--- config.mk ---
export PLATFORM = asap7
export DESIGN_NAME = carry_resolve_unit_flat
export DESIGN_NICKNAME = d
export VERILOG_FILES = /design/src/rtl/carry_resolve_unit_pkg.sv /design/src/rtl/carry_resolve_unit_if.sv /design/src/rtl/carry_resolve_unit_rca_slice.sv /design/src/rtl/carry_resolve_unit.sv /design/src/flat_wrapper.sv
export SDC_FILE = /design/constraint.sdc
export NUM_CORES = 1
export LEC_CHECK = 0
export ABC_AREA = 1
export BUFFER_PORTS_ARGS = -buffer_cell BUFx2_ASAP7_75t_R
export CORE_ASPECT_RATIO = 0.5
export CORE_UTILIZATION = 55
export CORNER = BC
export DETAILED_ROUTE_END_ITERATION = 10
export PLACE_DENSITY = 0.81
export SLEW_MARGIN = 40
export SYNTH_ARGS = -nofsm -noshare
export SYNTH_HDL_FRONTEND = slang
export SYNTH_HIERARCHICAL = 1
export SYNTH_MINIMUM_KEEP_SIZE = 0
export SYNTH_SLANG_ARGS = --single-unit
--- constraint.sdc ---
# times in ps, capacitances in fF
create_clock -name clk -period 410 [get_ports clk]
set_clock_uncertainty 10 [all_clocks]
set_input_delay 82 -clock clk [delete_from_list [all_inputs] [get_ports clk]]
set_output_delay 82 -clock clk [all_outputs]
set_load 3 [all_outputs]
--- src/rtl/carry_resolve_unit_pkg.sv ---
// Shared definitions for the carry-save to binary resolver.
// Holds the FSM state encoding, default operand/slice widths and the
// helper that derives how many slices one resolution takes.
package cru_pkg;

    localparam int DEF_WIDTH = 16;
    localparam int DEF_SLICE = 4;

    typedef enum logic [1:0] {
        ST_IDLE = 2'd0,
        ST_RUN  = 2'd1,
        ST_DONE = 2'd2
    } state_t;

    // Number of SLICE-bit steps needed to cover the WIDTH+2 bit result.
    function automatic int nslice(input int width, input int slice);
        return (width + 2 + slice - 1) / slice;
    endfunction

endpackage

--- src/rtl/carry_resolve_unit_if.sv ---
// Handshake bundle for the carry resolver: a valid/ready input channel
// carrying the carry-save pair and a valid/ready output channel carrying
// the resolved WIDTH+2 bit value. master = producer/consumer side, slave = unit.
interface carry_resolve_unit_if
    import cru_pkg::*;
#(
    parameter int WIDTH = DEF_WIDTH
);
    logic               in_valid;
    logic               in_ready;
    logic [WIDTH-1:0]   in_sum;
    logic [WIDTH-1:0]   in_carry;
    logic               out_valid;
    logic               out_ready;
    logic [WIDTH+1:0]   out_value;

    modport master (
        output in_valid, in_sum, in_carry, out_ready,
        input  in_ready, out_valid, out_value
    );

    modport slave (
        input  in_valid, in_sum, in_carry, out_ready,
        output in_ready, out_valid, out_value
    );
endinterface

--- src/rtl/carry_resolve_unit_rca_slice.sv ---
// Combinational SLICE-bit ripple-carry adder.
// Ports: a, b (SLICE bits), cin -> s (SLICE bits), cout. Zero latency.
// No flow control; pure function of its inputs.
module rca_slice
    import cru_pkg::*;
#(
    parameter int SLICE = DEF_SLICE
) (
    input  logic [SLICE-1:0] a,
    input  logic [SLICE-1:0] b,
    input  logic             cin,
    output logic [SLICE-1:0] s,
    output logic             cout
);

    always_comb begin
        logic c;
        c = cin;
        s = '0;
        for (int i = 0; i < SLICE; i++) begin
            s[i] = a[i] ^ b[i] ^ c;
            c    = (a[i] & b[i]) | (c & (a[i] ^ b[i]));
        end
        cout = c;
    end

endmodule

--- src/rtl/carry_resolve_unit.sv ---
// Resolves a carry-save pair (sum, carry) into binary, SLICE bits per cycle.
// Latency: out_valid rises NSLICE cycles after the accept edge; II = NSLICE+2.
// Backpressure: one transaction in flight; in_ready low until the result is taken.
// Ports: clk, rst_n (async active-low), bus (slave modport of carry_resolve_unit_if).
module carry_resolve_unit
    import cru_pkg::*;
#(
    parameter int WIDTH = DEF_WIDTH,
    parameter int SLICE = DEF_SLICE
) (
    input  logic                 clk,
    input  logic                 rst_n,
    carry_resolve_unit_if.slave  bus
);

    localparam int OW    = WIDTH + 2;
    localparam int NSL   = nslice(WIDTH, SLICE);
    localparam int PW    = NSL * SLICE;
    localparam int LAST  = NSL - 1;
    localparam int LASTW = OW - LAST * SLICE;
    localparam int CW    = (NSL > 1) ? $clog2(NSL) : 1;

    state_t             state;
    logic [PW-1:0]      a_reg;
    logic [PW-1:0]      b_reg;
    logic [OW-1:0]      res_reg;
    logic               carry_q;
    logic [CW-1:0]      cnt;
    logic               out_vld_q;
    logic               in_rdy_q;

    logic [SLICE-1:0]   a_sl;
    logic [SLICE-1:0]   b_sl;
    logic [SLICE-1:0]   s_sl;
    logic               cout;

    // Operand slice selected by the counter feeds the single shared adder.
    always_comb begin
        a_sl = '0;
        b_sl = '0;
        for (int k = 0; k < NSL; k++) begin
            if (cnt == CW'(k)) begin
                a_sl = a_reg[k*SLICE +: SLICE];
                b_sl = b_reg[k*SLICE +: SLICE];
            end
        end
    end

    rca_slice #(.SLICE(SLICE)) u_slice (
        .a    (a_sl),
        .b    (b_sl),
        .cin  (carry_q),
        .s    (s_sl),
        .cout (cout)
    );

    always_ff @(posedge clk or negedge rst_n) begin
        if (!rst_n) begin
            state     <= ST_IDLE;
            a_reg     <= '0;
            b_reg     <= '0;
            res_reg   <= '0;
            carry_q   <= 1'b0;
            cnt       <= '0;
            out_vld_q <= 1'b0;
            in_rdy_q  <= 1'b1;
        end else begin
            case (state)
                ST_IDLE: begin
                    if (bus.in_valid) begin
                        a_reg    <= PW'(bus.in_sum);
                        // Carry vector carries weight 2^(i+1): shift in a zero LSB.
                        b_reg    <= PW'({bus.in_carry, 1'b0});
                        res_reg  <= '0;
                        carry_q  <= 1'b0;
                        cnt      <= '0;
                        in_rdy_q <= 1'b0;
                        state    <= ST_RUN;
                    end
                end
                ST_RUN: begin
                    carry_q <= cout;
                    cnt     <= cnt + 1'b1;
                    for (int k = 0; k < LAST; k++) begin
                        if (cnt == CW'(k)) begin
                            res_reg[k*SLICE +: SLICE] <= s_sl;
                        end
                    end
                    // Last slice: only the bits that fit in the result are kept;
                    // padding sum bits and the final carry-out are dropped.
                    if (cnt == CW'(LAST)) begin
                        res_reg[OW-1:LAST*SLICE] <= s_sl[LASTW-1:0];
                        out_vld_q <= 1'b1;
                        state     <= ST_DONE;
                    end
                end
                ST_DONE: begin
                    if (bus.out_ready) begin
                        out_vld_q <= 1'b0;
                        in_rdy_q  <= 1'b1;
                        state     <= ST_IDLE;
                    end
                end
                default: begin
                    state <= ST_IDLE;
                end
            endcase
        end
    end

    assign bus.in_ready  = in_rdy_q;
    assign bus.out_valid = out_vld_q;
    // Result register holds partial sums while running; expose it only when valid.
    assign bus.out_value = out_vld_q ? res_reg : '0;

endmodule

--- src/flat_wrapper.sv ---
// flat-port wrapper written by rule: the top's interface ports become plain ports
module carry_resolve_unit_flat import cru_pkg::*;
#(
    parameter int WIDTH = DEF_WIDTH,
    parameter int SLICE = DEF_SLICE
)
  (clk, rst_n, bus_in_valid, bus_in_sum, bus_in_carry, bus_out_ready, bus_in_ready, bus_out_valid, bus_out_value);
  carry_resolve_unit_if #(.WIDTH(WIDTH)) bus_i ();
  input  logic clk;
  input  logic rst_n;
  input wire logic [$bits(bus_i.in_valid)-1:0] bus_in_valid;
  input wire logic [$bits(bus_i.in_sum)-1:0] bus_in_sum;
  input wire logic [$bits(bus_i.in_carry)-1:0] bus_in_carry;
  input wire logic [$bits(bus_i.out_ready)-1:0] bus_out_ready;
  output wire logic [$bits(bus_i.in_ready)-1:0] bus_in_ready;
  output wire logic [$bits(bus_i.out_valid)-1:0] bus_out_valid;
  output wire logic [$bits(bus_i.out_value)-1:0] bus_out_value;
  assign bus_i.in_valid = bus_in_valid;
  assign bus_i.in_sum = bus_in_sum;
  assign bus_i.in_carry = bus_in_carry;
  assign bus_i.out_ready = bus_out_ready;
  assign bus_in_ready = bus_i.in_ready;
  assign bus_out_valid = bus_i.out_valid;
  assign bus_out_value = bus_i.out_value;
  carry_resolve_unit #(.WIDTH(WIDTH), .SLICE(SLICE)) u_core (.clk(clk), .rst_n(rst_n), .bus(bus_i));
endmodule
--- asap7_excerpts/config.mk ---
# Excerpt of asap7/config.mk
# The design's config.mk overrides what is set with ?=.
export DONT_USE_CELLS          = *x1p*_ASAP7* *xp*_ASAP7*
export DONT_USE_CELLS          += SDF* ICG*
export IO_PLACER_H             ?= M4
export IO_PLACER_V             ?= M5
export MIN_ROUTING_LAYER       ?= M2
export MIN_CLK_ROUTING_LAYER   ?= M4
export MAX_ROUTING_LAYER       ?= M7
--- asap7_excerpts/tech.lef ---
# Excerpt of asap7/lef/asap7_tech_1x_201209.lef
LAYER M2
  TYPE ROUTING ;
  DIRECTION HORIZONTAL ;
  WIDTH 0.018 ;
  PITCH 0.045 0.036 ;
END M2
LAYER M3
  TYPE ROUTING ;
  DIRECTION VERTICAL ;
  PITCH 0.036 ;
  WIDTH 0.018 ;
END M3
LAYER M4
  TYPE ROUTING ;
  DIRECTION HORIZONTAL ;
  PITCH 0.048 ;
  WIDTH 0.024 ;
END M4
LAYER M5
  TYPE ROUTING ;
  DIRECTION VERTICAL ;
  PITCH 0.048 ;
  WIDTH 0.024 ;
END M5
LAYER M6
  TYPE ROUTING ;
  DIRECTION HORIZONTAL ;
  PITCH 0.064 ;
  WIDTH 0.032 ;
END M6
LAYER M7
  TYPE ROUTING ;
  DIRECTION VERTICAL ;
  PITCH 0.064 ;
  WIDTH 0.032 ;
  TYPE ROUTING ;
  DIRECTION VERTICAL ;
END M7
# Excerpt of asap7/lef/asap7sc7p5t_28_R_1x_220121a.lef
SITE asap7sc7p5t
  CLASS CORE ;
  SIZE 0.054 BY 0.270 ;
END asap7sc7p5t
--- asap7_excerpts/setRC.tcl ---
# Excerpt of asap7/setRC.tcl
# kohm/um and fF/um, for estimates until the routed wires are extracted.
set_layer_rc -layer M2 -resistance 4.62311E-02 -capacitance 1.84542E-01
set_layer_rc -layer M3 -resistance 3.63251E-02 -capacitance 1.53955E-01
set_layer_rc -layer M4 -resistance 2.03083E-02 -capacitance 1.89434E-01
set_layer_rc -layer M5 -resistance 1.93005E-02 -capacitance 1.71593E-01
set_layer_rc -layer M6 -resistance 1.18619E-02 -capacitance 1.76146E-01
set_layer_rc -layer M7 -resistance 1.25311E-02 -capacitance 1.47030E-01
set_wire_rc -signal -resistance 3.23151E-02 -capacitance 1.73323E-01
set_wire_rc -clock -resistance 5.13971E-02 -capacitance 1.44549E-01
--- asap7_excerpts/cells.lib ---
/* Parts of the Liberty data used for synthesis and timing (excerpt, values as in the source). It
   holds, for a selection of cell families, the type with the most total area after synthesis (run
   1). Some cells of the worst setup path after layout (run 1) are included. Some of that path's
   arcs have their delay table, in full. Where several tables fit an arc's edges, the slowest sets
   its delay; tables that set no delay on this path are left out. Units and nominal conditions, the
   same in each file, are given once. Everything else is left out. */
/* asap7/lib/NLDM/asap7sc7p5t_AO_RVT_FF_nldm_211120.lib.gz */
library (asap7sc7p5t_AO_RVT_FF_nldm_211120) {
  delay_model : table_lookup;
  capacitive_load_unit (1,ff);
  leakage_power_unit : "1pW";
  time_unit : "1ps";
  voltage_unit : "1V";
  nom_temperature : 0;
  nom_voltage : 0.77;
  operating_conditions (PVT_0P77V_0C) {
    process : 1;
    temperature : 0;
    voltage : 0.77;
  }
  cell (AO21x1_ASAP7_75t_R) {
    area : 0.08748;
    leakage_power () {
      value : 82.0151;
    }
    pin (Y) {
      direction : output;
      function : "(A1 * A2) + (B)";
    }
    pin (A1) {
      direction : input;
      capacitance : 0.620008;
      rise_capacitance : 0.620008;
      fall_capacitance : 0.611597;
    }
    pin (A2) {
      direction : input;
      capacitance : 0.634173;
      rise_capacitance : 0.634173;
      fall_capacitance : 0.634001;
    }
    pin (B) {
      direction : input;
      capacitance : 0.634463;
      rise_capacitance : 0.626818;
      fall_capacitance : 0.634463;
    }
  }
}
/* asap7/lib/NLDM/asap7sc7p5t_INVBUF_RVT_FF_nldm_220122.lib.gz */
library (asap7sc7p5t_INVBUF_RVT_FF_nldm_211120) {
  cell (INVx1_ASAP7_75t_R) {
    area : 0.04374;
    leakage_power () {
      value : 32.6162;
    }
    pin (Y) {
      direction : output;
      function : "!A";
    }
    pin (A) {
      direction : input;
      capacitance : 0.683716;
      rise_capacitance : 0.683678;
      fall_capacitance : 0.683716;
    }
  }
}
/* asap7/lib/NLDM/asap7sc7p5t_SIMPLE_RVT_FF_nldm_211120.lib.gz */
library (asap7sc7p5t_SIMPLE_RVT_FF_nldm_250407) {
  lu_table_template (delay_template_7x7) {
    variable_1 : input_net_transition;
    variable_2 : total_output_net_capacitance;
  }
  cell (FAx1_ASAP7_75t_R) {
    area : 0.20412;
    pin (CON) {
      direction : output;
      function : "(!A * !B) + (!A * !CI) + (!B * !CI)";
      timing () {
        related_pin : "B";
        timing_sense : negative_unate;
        timing_type : combinational;
        when : "(!A * CI)";
        cell_rise (delay_template_7x7) {
          index_1 ("5, 10, 20, 40, 80, 160, 320");
          index_2 ("0.72, 1.44, 2.88, 5.76, 11.52, 23.04, 46.08");
          values ( \
            "14.9759, 18.8182, 26.2972, 41.0202, 70.279, 128.663, 245.347", \
            "16.3148, 20.2073, 27.7432, 42.5337, 71.8352, 130.242, 246.927", \
            "19.2649, 23.1567, 30.7468, 45.6211, 74.9843, 133.427, 250.156", \
            "24.4961, 29.095, 36.9912, 51.918, 81.3386, 139.82, 256.619", \
            "31.6941, 37.6216, 47.7828, 64.6741, 94.174, 152.795, 269.568", \
            "41.9526, 49.5705, 62.6041, 84.5851, 119.745, 178.89, 295.66", \
            "57.4258, 66.7997, 83.5005, 111.883, 157.553, 229.452, 348.176" \
          );
        }
      }
    }
    pin (SN) {
      direction : output;
      function : "(A * B * !CI) + (A * !B * CI) + (!A * B * CI) + (!A * !B * !CI)";
    }
    pin (A) {
      direction : input;
      capacitance : 2.04328;
      rise_capacitance : 2.04328;
      fall_capacitance : 2.0414;
    }
    pin (B) {
      direction : input;
      capacitance : 2.24198;
      rise_capacitance : 2.23871;
      fall_capacitance : 2.24198;
    }
    pin (CI) {
      direction : input;
      capacitance : 1.65129;
      rise_capacitance : 1.64904;
      fall_capacitance : 1.65129;
    }
  }
  cell (NAND2x1_ASAP7_75t_R) {
    area : 0.08748;
    cell_leakage_power : 73.0228;
    leakage_power () {
      value : 73.0228;
    }
    pin (Y) {
      direction : output;
      function : "(!A) + (!B)";
    }
    pin (A) {
      direction : input;
      capacitance : 1.07898;
      rise_capacitance : 1.07898;
      fall_capacitance : 1.04531;
    }
    pin (B) {
      direction : input;
      capacitance : 1.08055;
      rise_capacitance : 1.07894;
      fall_capacitance : 1.08055;
    }
  }
  cell (NAND3x1_ASAP7_75t_R) {
    area : 0.16038;
    pin (Y) {
      direction : output;
      function : "(!A) + (!B) + (!C)";
      timing () {
        related_pin : "C";
        timing_sense : negative_unate;
        timing_type : combinational;
        cell_rise (delay_template_7x7) {
          index_1 ("5, 10, 20, 40, 80, 160, 320");
          index_2 ("0.72, 1.44, 2.88, 5.76, 11.52, 23.04, 46.08");
          values ( \
            "10.8829, 12.9302, 16.903, 24.6576, 39.9629, 70.4308, 131.238", \
            "12.5021, 14.5585, 18.5541, 26.3416, 41.675, 72.1383, 132.94", \
            "15.8824, 17.9823, 21.9882, 29.7872, 45.1398, 75.6338, 136.461", \
            "21.3146, 23.981, 28.7165, 36.8085, 52.1741, 82.6925, 143.536", \
            "29.3303, 32.8168, 38.9206, 49.321, 66.3438, 96.8911, 157.764", \
            "41.6878, 46.1812, 53.8823, 67.5979, 89.7058, 125.17, 186.273", \
            "61.5529, 67.1252, 77.2317, 94.8229, 123.673, 170.141, 242.451" \
          );
        }
      }
    }
    pin (A) {
      direction : input;
      capacitance : 1.42068;
      rise_capacitance : 1.41627;
      fall_capacitance : 1.42068;
    }
    pin (B) {
      direction : input;
      capacitance : 1.38196;
      rise_capacitance : 1.38196;
      fall_capacitance : 1.33708;
    }
    pin (C) {
      direction : input;
      capacitance : 1.33341;
      rise_capacitance : 1.33341;
      fall_capacitance : 1.28371;
    }
  }
  cell (NOR2x1_ASAP7_75t_R) {
    area : 0.08748;
    cell_leakage_power : 45.8729;
    leakage_power () {
      value : 45.8729;
    }
    pin (Y) {
      direction : output;
      function : "(!A * !B)";
    }
    pin (A) {
      direction : input;
      capacitance : 1.08944;
      rise_capacitance : 1.05275;
      fall_capacitance : 1.08944;
    }
    pin (B) {
      direction : input;
      capacitance : 1.10419;
      rise_capacitance : 1.10419;
      fall_capacitance : 1.10223;
    }
  }
}
/* asap7/lib/NLDM/asap7sc7p5t_SEQ_RVT_FF_nldm_220123.lib */
library (asap7sc7p5t_SEQ_RVT_FF_nldm_220123) {
  cell (DFFASRHQNx1_ASAP7_75t_R) {
    area : 0.37908;
    leakage_power () {
      value : 190.671;
    }
    pin (QN) {
      direction : output;
      function : "IQN";
    }
    pin (CLK) {
      direction : input;
      capacitance : 0.503152;
      rise_capacitance : 0.503152;
      fall_capacitance : 0.502958;
    }
    pin (D) {
      direction : input;
      capacitance : 0.623429;
      rise_capacitance : 0.623429;
      fall_capacitance : 0.620511;
    }
    pin (RESETN) {
      direction : input;
      capacitance : 0.802909;
      rise_capacitance : 0.802909;
      fall_capacitance : 0.800303;
    }
    pin (SETN) {
      direction : input;
      capacitance : 1.16446;
      rise_capacitance : 1.16211;
      fall_capacitance : 1.16446;
    }
    ff (IQN,IQNN) {
      clear : "!SETN";
      clocked_on : "CLK";
      next_state : "!D";
      preset : "!RESETN";
    }
  }
}
# --- Cells and area after synthesis (run 1), for the excerpt's cell types ---
synth_cell_usage:
  columns: ["cell", "n", "total_area_um2"]
  rows:
  - ["DFFASRHQNx1", 58, 21.987]
  - ["NOR2x1", 70, 6.124]
  - ["AO21x1", 36, 3.149]
  - ["NAND2x1", 29, 2.537]
  - ["INVx1", 55, 2.406]
  - ["NAND3x1", 6, 0.962]
  - ["FAx1", 4, 0.816]
  - ["other types (20)", 87, 10.425]
  - ["all cells", 345, 48.406]

# --- Slew, load and delay along the final worst setup path (run 1) ---
# Extracted parasitics: loads include the wires, and delays are computed at the effective capacitance, not at the whole load.
layout_path_start:
  kind: "reg-to-reg"
  launch_clock_arrival_ps: 45.0
layout_arcs:
  columns: ["cell", "arc", "edges", "input_wire_delay_ps", "input_slew_ps", "fanout", "load_fF", "cell_delay_ps", "out_arrival_ps"]
  rows:
  - ["DFFASRHQNx1", "CLK->QN", "rise->fall", 0.0, 14.4, 7, 11.14, 72.9, 117.9]
  - ["NAND3x1", "C->Y", "fall->rise", 1.6, 69.1, 2, 2.56, 34.8, 154.4]
  - ["INVx2", "A->Y", "rise->fall", 0.2, 37.0, 3, 3.35, 13.0, 167.5]
  - ["AOI22x1", "A1->Y", "fall->rise", 0.3, 16.9, 1, 1.26, 13.9, 181.7]
  - ["NAND2x1", "B->Y", "rise->fall", 0.2, 17.3, 1, 2.34, 11.6, 193.5]
  - ["FAx1", "B->CON", "fall->rise", 0.1, 15.8, 1, 2.01, 24.9, 218.6]
  - ["INVx3", "A->Y", "rise->fall", 0.1, 38.2, 1, 1.73, 7.9, 226.5]
  - ["FAx1", "CI->CON", "fall->rise", 0.1, 10.3, 1, 2.00, 21.8, 248.5]
  - ["INVx3", "A->Y", "rise->fall", 0.1, 37.8, 1, 1.72, 7.9, 256.4]
  - ["FAx1", "CI->CON", "fall->rise", 0.1, 10.2, 1, 2.21, 22.9, 279.4]
  - ["INVx3", "A->Y", "rise->fall", 0.2, 40.1, 1, 1.68, 8.0, 287.6]
  - ["FAx1", "CI->SN", "fall->fall", 0.1, 10.4, 1, 2.06, 44.5, 332.2]
  - ["INVx3", "A->Y", "fall->rise", 0.2, 44.7, 1, 0.69, 8.3, 340.7]
  - ["AND3x1", "C->Y", "rise->rise", 0.0, 9.8, 4, 5.25, 31.1, 371.7]
  - ["AOI21x1", "B->Y", "rise->fall", 0.8, 37.3, 1, 1.19, 11.8, 384.3]
  - ["NOR2x1", "A->Y", "fall->rise", 0.1, 21.6, 1, 0.67, 9.7, 394.1]
layout_path_end:
  arrival_time_ps: 394.2
  required_ps: 430.1
  path_slack_ps: 35.9

==> results.py, run 1 <==
metrics = {
    "grt": {
        "grt_max_degree": 67,
        "globalRouteOverflowTotal": 0,
        "grt_pass1_wl_um": 1325,
        "grt_pass1_vias": 2924,
        "track_usage_pct": 7.986,
    },
    "final_layout": {
        "fin_nets": 498,
        "area_delta_synth_final_pct": 16.38,
        "drive_above_1_share_pct": 21.30,
        "largest_reg_flops": 18,
        "insertedDiodeCount": 0,
    },
    "timing": {
        "rsz0062_at_grt": "no",
        "max_freq_mhz": 2673,
        "slew_viol_final": 0,
        "fin_tns_setup_ps": 0,
        "holdWs_ps": 29.68,
        "relSlewSlack_pct": 41.59,
        "period_share_pct": 91.23,
        "worst_pin_slew_ps": 186.9,
        "setup_viol_count_final": 0,
        "finalHoldViolations": 0,
        "fin_crit_ps": 374.1,
    },
    "detailed_routing": {
        "finalWirelength_um": 806,
        "wl_per_cell_um": 1.587,
        "vias": 3133,
        "via_per_inst": 6.167,
        "drt_iter0_markers": 55,
        "drc_errors": 0,
        "drt_pass1_iterations": 3,
        "ant_nets": 0,
    },
    "die": {
        "rows": 24,
        "initial_core_util_pct": 56.46,
        "die_width_um": 15.27,
        "core_um2": 85.73,
        "ios": 56,
        "die-height_um": 8.634,
        "die_area_um2": 131.8,
    },
    "flow_run": {
        "drv_cap": 0,
    },
    "yosys": {
        "synth_comb_area_leader": "simple AND/OR/NAND/NOR gates",
        "synth-main-ff-cell": "DFFASRHQNx1",
        "ys_ff_latch": 58,
        "synthAdderAreaFrac_pct": 1.687,
        "synth-simple-area-share_pct": 24.40,
        "synth_warnings": 34,
        "synth.cell_area_um2": 48.41,
        "yosys.area_share.xor_xnor_pct": 0,
        "syn_inst": 345,
        "syn_area_per_cell_um2": 0.1403,
        "synth_compound_area_share_pct": 17.35,
        "synth_seq_area_share_pct": 45.42,
        "async_flop_share_pct": 100.0,
        "synth_cell_types": 27,
    },
    "power": {
        "combPwrFrac_pct": 57.9,
        "p_sw_share_pct": 47.27,
        "p_per_area_nw_per_um2": 25730,
        "clkPwrFrac_pct": 10.3,
        "total_power_mw": 1.450,
        "power_switching_mw": 0.6852,
        "p_leak_nw": 25.93,
        "pwr-share-seq_pct": 31.8,
        "peakVddDrop_v": 0.007601,
        "power.internal_mw": 0.7645,
    },
    "setup_path": {
        "critPathMaxFanout": 7,
        "end_kind": "flop",
        "slowest_delay_ps": 73,
        "crit_slowest_cell": "DFFASRHQNx1",
        "cp.required_ps": 430,
        "cp_data_arrival_time_ps": 394,
        "cp-start-kind": "flop",
        "critPathKind": "reg2reg",
        "crit_chain": "NAND3x1, INVx2, AOI22x1, NAND2x1, FAx1, INVx3, FAx1, INVx3, FAx1, INVx3, FAx1, INVx3, AND3x1, AOI21x1, NOR2x1",
    },
    "clock_tree": {
        "cts_tree": "done",
        "clkSinkCount": 58,
        "insertion_delay_ps": 45,
        "path_clk_slew_ps": 14,
        "cts_setup_buffers": 0,
        "cts_buffers": 9,
        "htreeDepth": 3,
        "clock_path_buffers": 2,
        "post_cts_resized": 0,
        "clock-root-buffer": "BUFx4",
        "cts-hold-fix-buffers": 0,
    },
    "hold_path": {
        "hold_path.class": "reg2reg",
    },
    "placement": {
        "portBuffers": 55,
        "gp_congestion": 0.5431,
        "dp_hpwl_um": 606.1,
    },
    "run_status": {
        "status": "finished clean",
    },
}
-- cell families (layout without fill, tap and decap cells) --
family	count (synthesis)	count (layout)
and+or+nand+nor	120	120
buffers and inverters	85	143
AOI/OAI and AO/OA	77	77
DFF	58	58
adders and majority gates	4	4
other	1	58
-- cell usage in the layout, fill, tap and decap left out, drive strengths merged --
master     synthesis  final
AND3               7      7
AO21              36     36
AO22               1      1
AOI21             10     10
AOI22             16     16
BUF               17     75
DFFASRHQN         58     58
FA                 4      4
INV               68     68
NAND2             33     33
NAND3              7      7
NOR2              72     72
NOR3               1      1
OA21               1      1
OAI21             13     13
TIEHI              1     58
-- metal layers --
| layer | global-route usage (%) | wire length, µm | part of all wire (%) |
|---|---|---|---|
| M2 | 18.61 | 308 | 38 |
| M3 | 13.95 | 357 | 44 |
| M4 | 3.975 | 105 | 13 |
| M5 | 3.113 | 34 | 4.2 |
| M6 | 0 | 0 | 0 |
| M7 | 0 | 0 | 0 |
-- cell type report --
cell class | count | area, µm²
repair buffers | 62 | 4.622
well taps | 48 | 1.400
multi-input cells | 201 | 21.02
fillers | 477 | 29.39
tie cells | 58 | 2.537
flip-flops and latches | 58 | 21.99
clock buffers | 13 | 1.414
inverters | 68 | 3.353
-- synthesized netlist by cell type (2+ instances only) --
master	count	area, µm²
NAND3x1	6	0.9623
AND3x1	6	0.5249
DFFASRHQNx1	58	21.99
AOI22x1	16	2.333
NAND2x1	29	2.537
NOR2x2	2	0.2916
BUFx4f	2	0.2333
BUFx2	5	0.3645
BUFx12f	2	0.5249
OAI21x1	13	1.516
INVx1	55	2.406
INVx3	10	0.7290
INVx2	2	0.1166
AO21x1	36	3.149
NOR2x1	70	6.124
NAND2x2	4	0.5832
AOI21x1	10	1.166
FAx1	4	0.8165
BUFx3	5	0.4374
BUFx6f	3	0.4374
-- final timing paths --
path | from | to | slack (ps) | cells after the start
min in group asynchronous | rst_n | u_core/res_reg[1] | 39 | 1
max in group asynchronous | rst_n | u_core/a_reg[10] | 275 | 2
max reg2reg | u_core/cnt[1] | u_core/res_reg[11] | 36 | 15
min | u_core/res_reg[1] | u_core/res_reg[1] | 30 | 1
max | u_core/cnt[1] | u_core/res_reg[11] | 36 | 15
min reg2reg | u_core/res_reg[1] | u_core/res_reg[1] | 30 | 1
-- power by group through the flow --
| stage | Sequential, mW | Combinational, mW | Clock, mW |
|---|---|---|---|
| final | 0.461 | 0.839 | 0.150 |
| after global routing | 0.469 | 0.877 | 0.158 |
| after CTS | 0.463 | 0.841 | 0.151 |
| after detailed placement | 0.467 | 0.838 | 0 |
| after global placement | 0.466 | 0.832 | 0 |
| after floorplan | 0.427 | 0.791 | 0 |
-- worst max-delay path, delay by kind of cell, from the launching register on --
family          cells  cell delay (ps)
flops               1               73
fa+ha+maj           4              114
buf+inv             5               45
compound gates      2               26
simple gates        4               87
-- per-stage QoR --
stage               setup WS [ps]  std cells  util [%]  area (µm²)
CTS                         36.38        508     65.71       56.34
floorplan                   55.62        402         -       50.90
detailed placement          40.97        495     64.06       54.92
finish                      35.95        508     65.71       56.34
global route                24.55        508     65.71       56.34
global placement            46.46        495     64.06       54.92
Power figures use the tool's default switching activity.
==> inputs of run 2 (changes only) <==
--- a/config.mk
+++ b/config.mk
@@ -7,11 +7,13 @@
 export LEC_CHECK = 0
 export ABC_AREA = 1
 export BUFFER_PORTS_ARGS = -buffer_cell BUFx2_ASAP7_75t_R
+export CELL_PAD_IN_SITES_DETAIL_PLACEMENT = 2
+export CELL_PAD_IN_SITES_GLOBAL_PLACEMENT = 2
 export CORE_ASPECT_RATIO = 0.5
-export CORE_UTILIZATION = 55
+export CORE_UTILIZATION = 38
 export CORNER = BC
 export DETAILED_ROUTE_END_ITERATION = 10
-export PLACE_DENSITY = 0.81
+export PLACE_DENSITY = 0.83
 export SLEW_MARGIN = 40
 export SYNTH_ARGS = -nofsm -noshare
 export SYNTH_HDL_FRONTEND = slang
==> run 2 against run 1 <==
Power is 2.9% higher. First-iteration DRC count is 5.5% higher. Setup slack better by 0.69 ps. Sequential power hardly changed. Highest routed layer unchanged. Sequential cell count stayed put. Final cell count is 2.8% higher. Critical path type unchanged.
==> results.py, run 2 (synthesis gave the netlist of run 1 again) <==
metrics = {
    "clock_tree": {
        "post_cts_resized": 0,
        "cts_buffers": 9,
        "clock-root-buffer": "BUFx4",
        "htreeDepth": 3,
        "cts_tree": "done",
        "clock_path_buffers": 2,
        "clkSinkCount": 58,
        "cts-hold-fix-buffers": 0,
        "path_clk_slew_ps": 16,
        "insertion_delay_ps": 46,
        "cts_setup_buffers": 0,
    },
    "hold_path": {
        "worstHoldPathCells": 1,
        "timing.hold.worst.start": "u_core/res_reg[2]",
        "hold_path.class": "reg2reg",
        "hold_path_end": "u_core/res_reg[2]",
    },
    "detailed_routing": {
        "drt-m2-wl_um": 399,
        "via_per_inst": 5.946,
        "drc_errors": 0,
        "vias": 3104,
        "drt_iter0_markers": 58,
        "wl_per_cell_um": 1.785,
        "finalWirelength_um": 932,
        "drt_pass1_iterations": 3,
        "wl_m3_um": 443,
        "dr_wl_m4_um": 55,
        "ant_nets": 0,
    },
    "power": {
        "combPwrFrac_pct": 57.1,
        "power_switching_mw": 0.7135,
        "p_per_area_nw_per_um2": 26110,
        "pwr-share-seq_pct": 30.8,
        "peakVddDrop_v": 0.006729,
        "clkPwrFrac_pct": 12.2,
        "p_leak_nw": 26.38,
        "power.internal_mw": 0.7776,
        "p_sw_share_pct": 47.85,
    },
    "timing": {
        "setup_viol_count_final": 0,
        "worst_pin_slew_ps": 168.2,
        "fin_tns_setup_ps": 0,
        "rsz0062_at_grt": "no",
        "period_share_pct": 91.06,
        "max_freq_mhz": 2678,
        "relSlewSlack_pct": 47.44,
        "finalHoldViolations": 0,
        "slew_viol_final": 0,
        "fin_crit_ps": 373.4,
    },
    "setup_path": {
        "r2r_cells": 15,
        "cp.required_ps": 433,
        "reg2reg_from": "u_core/cnt[1]",
        "reg2reg_to": "u_core/res_reg[11]",
        "cp_data_arrival_time_ps": 396,
        "cp-startpoint": "u_core/cnt[1]",
        "critPathKind": "reg2reg",
        "cp-start-kind": "flop",
        "critPathMaxFanout": 8,
        "reg2reg_setup_slack_ps": 37,
        "end_kind": "flop",
    },
    "grt": {
        "grt_max_degree": 67,
        "grt_pass1_vias": 3202,
        "grt_pass1_wl_um": 1529,
        "globalRouteOverflowTotal": 0,
        "track_usage_pct": 6.790,
    },
    "final_layout": {
        "final_util_pct": 45.79,
        "final_common_cell": "NOR2x1",
        "drive_above_1_share_pct": 21.98,
        "layout_common_cells": "NOR2x1, DFFASRHQNx1, TIEHIx1",
        "fillerInstances": 827,
        "largest_reg_flops": 18,
        "insertedDiodeCount": 0,
        "fin_nets": 499,
        "area_delta_synth_final_pct": 17.98,
        "regArea_um2": 21.99,
        "multiInputGateArea_um2": 21.02,
    },
    "placement": {
        "gp_congestion": 0.5323,
        "dp_hpwl_um": 722.6,
        "portBuffers": 55,
    },
    "flow_run": {
        "drv_cap": 0,
    },
    "run_status": {
        "status": "finished clean",
    },
    "die": {
        "core_um2": 124.7,
        "rows": 29,
        "die_area_um2": 179.3,
        "initial_core_util_pct": 38.81,
        "ios": 56,
        "die-height_um": 9.981,
        "die_width_um": 17.96,
    },
}
run 2: cell types whose count changed in the layout (fill, tap and decap cells not counted):
cell	change
BUFx8	-2
BUFx2	-2
INVx3	+1
BUFx12	+2
BUFx3	+1
INVx4	+4
run 2: final cells by class:
cell class,count,area share (%)
Clock inverter,5,0.7404
Clock buffer,11,2.425
Sequential cell,58,38.50
Tie cell,58,4.442
Timing Repair Buffer,63,8.246
Inverter,68,5.872
Multi-Input combinational cell,201,36.81
Tap cell,58,2.961
run 2: critical path: stages (launching register included):
cell and delay (ps):
DFFASRHQNx1 73, NAND3x1 35, INVx2 13, AOI22x1 14, NAND2x1 12, FAx1 25, INVx3 8, FAx1 22
INVx3 8, FAx1 22, INVx3 8, FAx1 46, INVx3 9, AND3x1 32, AOI21x1 12, NOR2x1 10
run 2: how the worst max path moves through the flow:
stage | end | slack, ps
detailed placement | u_core/res_reg[11] | 38
global placement | u_core/res_reg[11] | 46
global route | u_core/res_reg[11] | 22
CTS | u_core/res_reg[11] | 35
finish | u_core/res_reg[11] | 37
floorplan | u_core/res_reg[11] | 56
run 2: power groups by stage:
stage	sequential [mW]	clock [mW]	combinational, mW
after floorplan	0.427	0	0.791
after global placement	0.463	0	0.849
after detailed placement	0.466	0	0.857
after CTS	0.461	0.183	0.859
after global routing	0.466	0.189	0.897
final	0.459	0.181	0.851
run 2: per-stage QoR:
stage	worst slack, ps	cells	hold slack [ps]	power [mW]	cell area, µm²
after global placement	46.17	506	28.79	1.312	55.30
final	36.64	522	28.64	1.491	57.11
after global routing	22.45	522	29.15	1.553	57.11
after CTS	35.00	522	28.94	1.503	57.11
after detailed placement	38.15	506	28.78	1.323	55.30
after floorplan	55.62	402	27.36	1.218	50.90
run 2: routing by layer:
metal	GRT usage, %	share of wire, %	vias to the layer above
M6	0	0	0
M7	0	0	-
M1	-	-	1221
M3	13.08	48	111
M4	2.594	5.9	41
M2	15.41	43	1731
M5	2.160	3.6	0
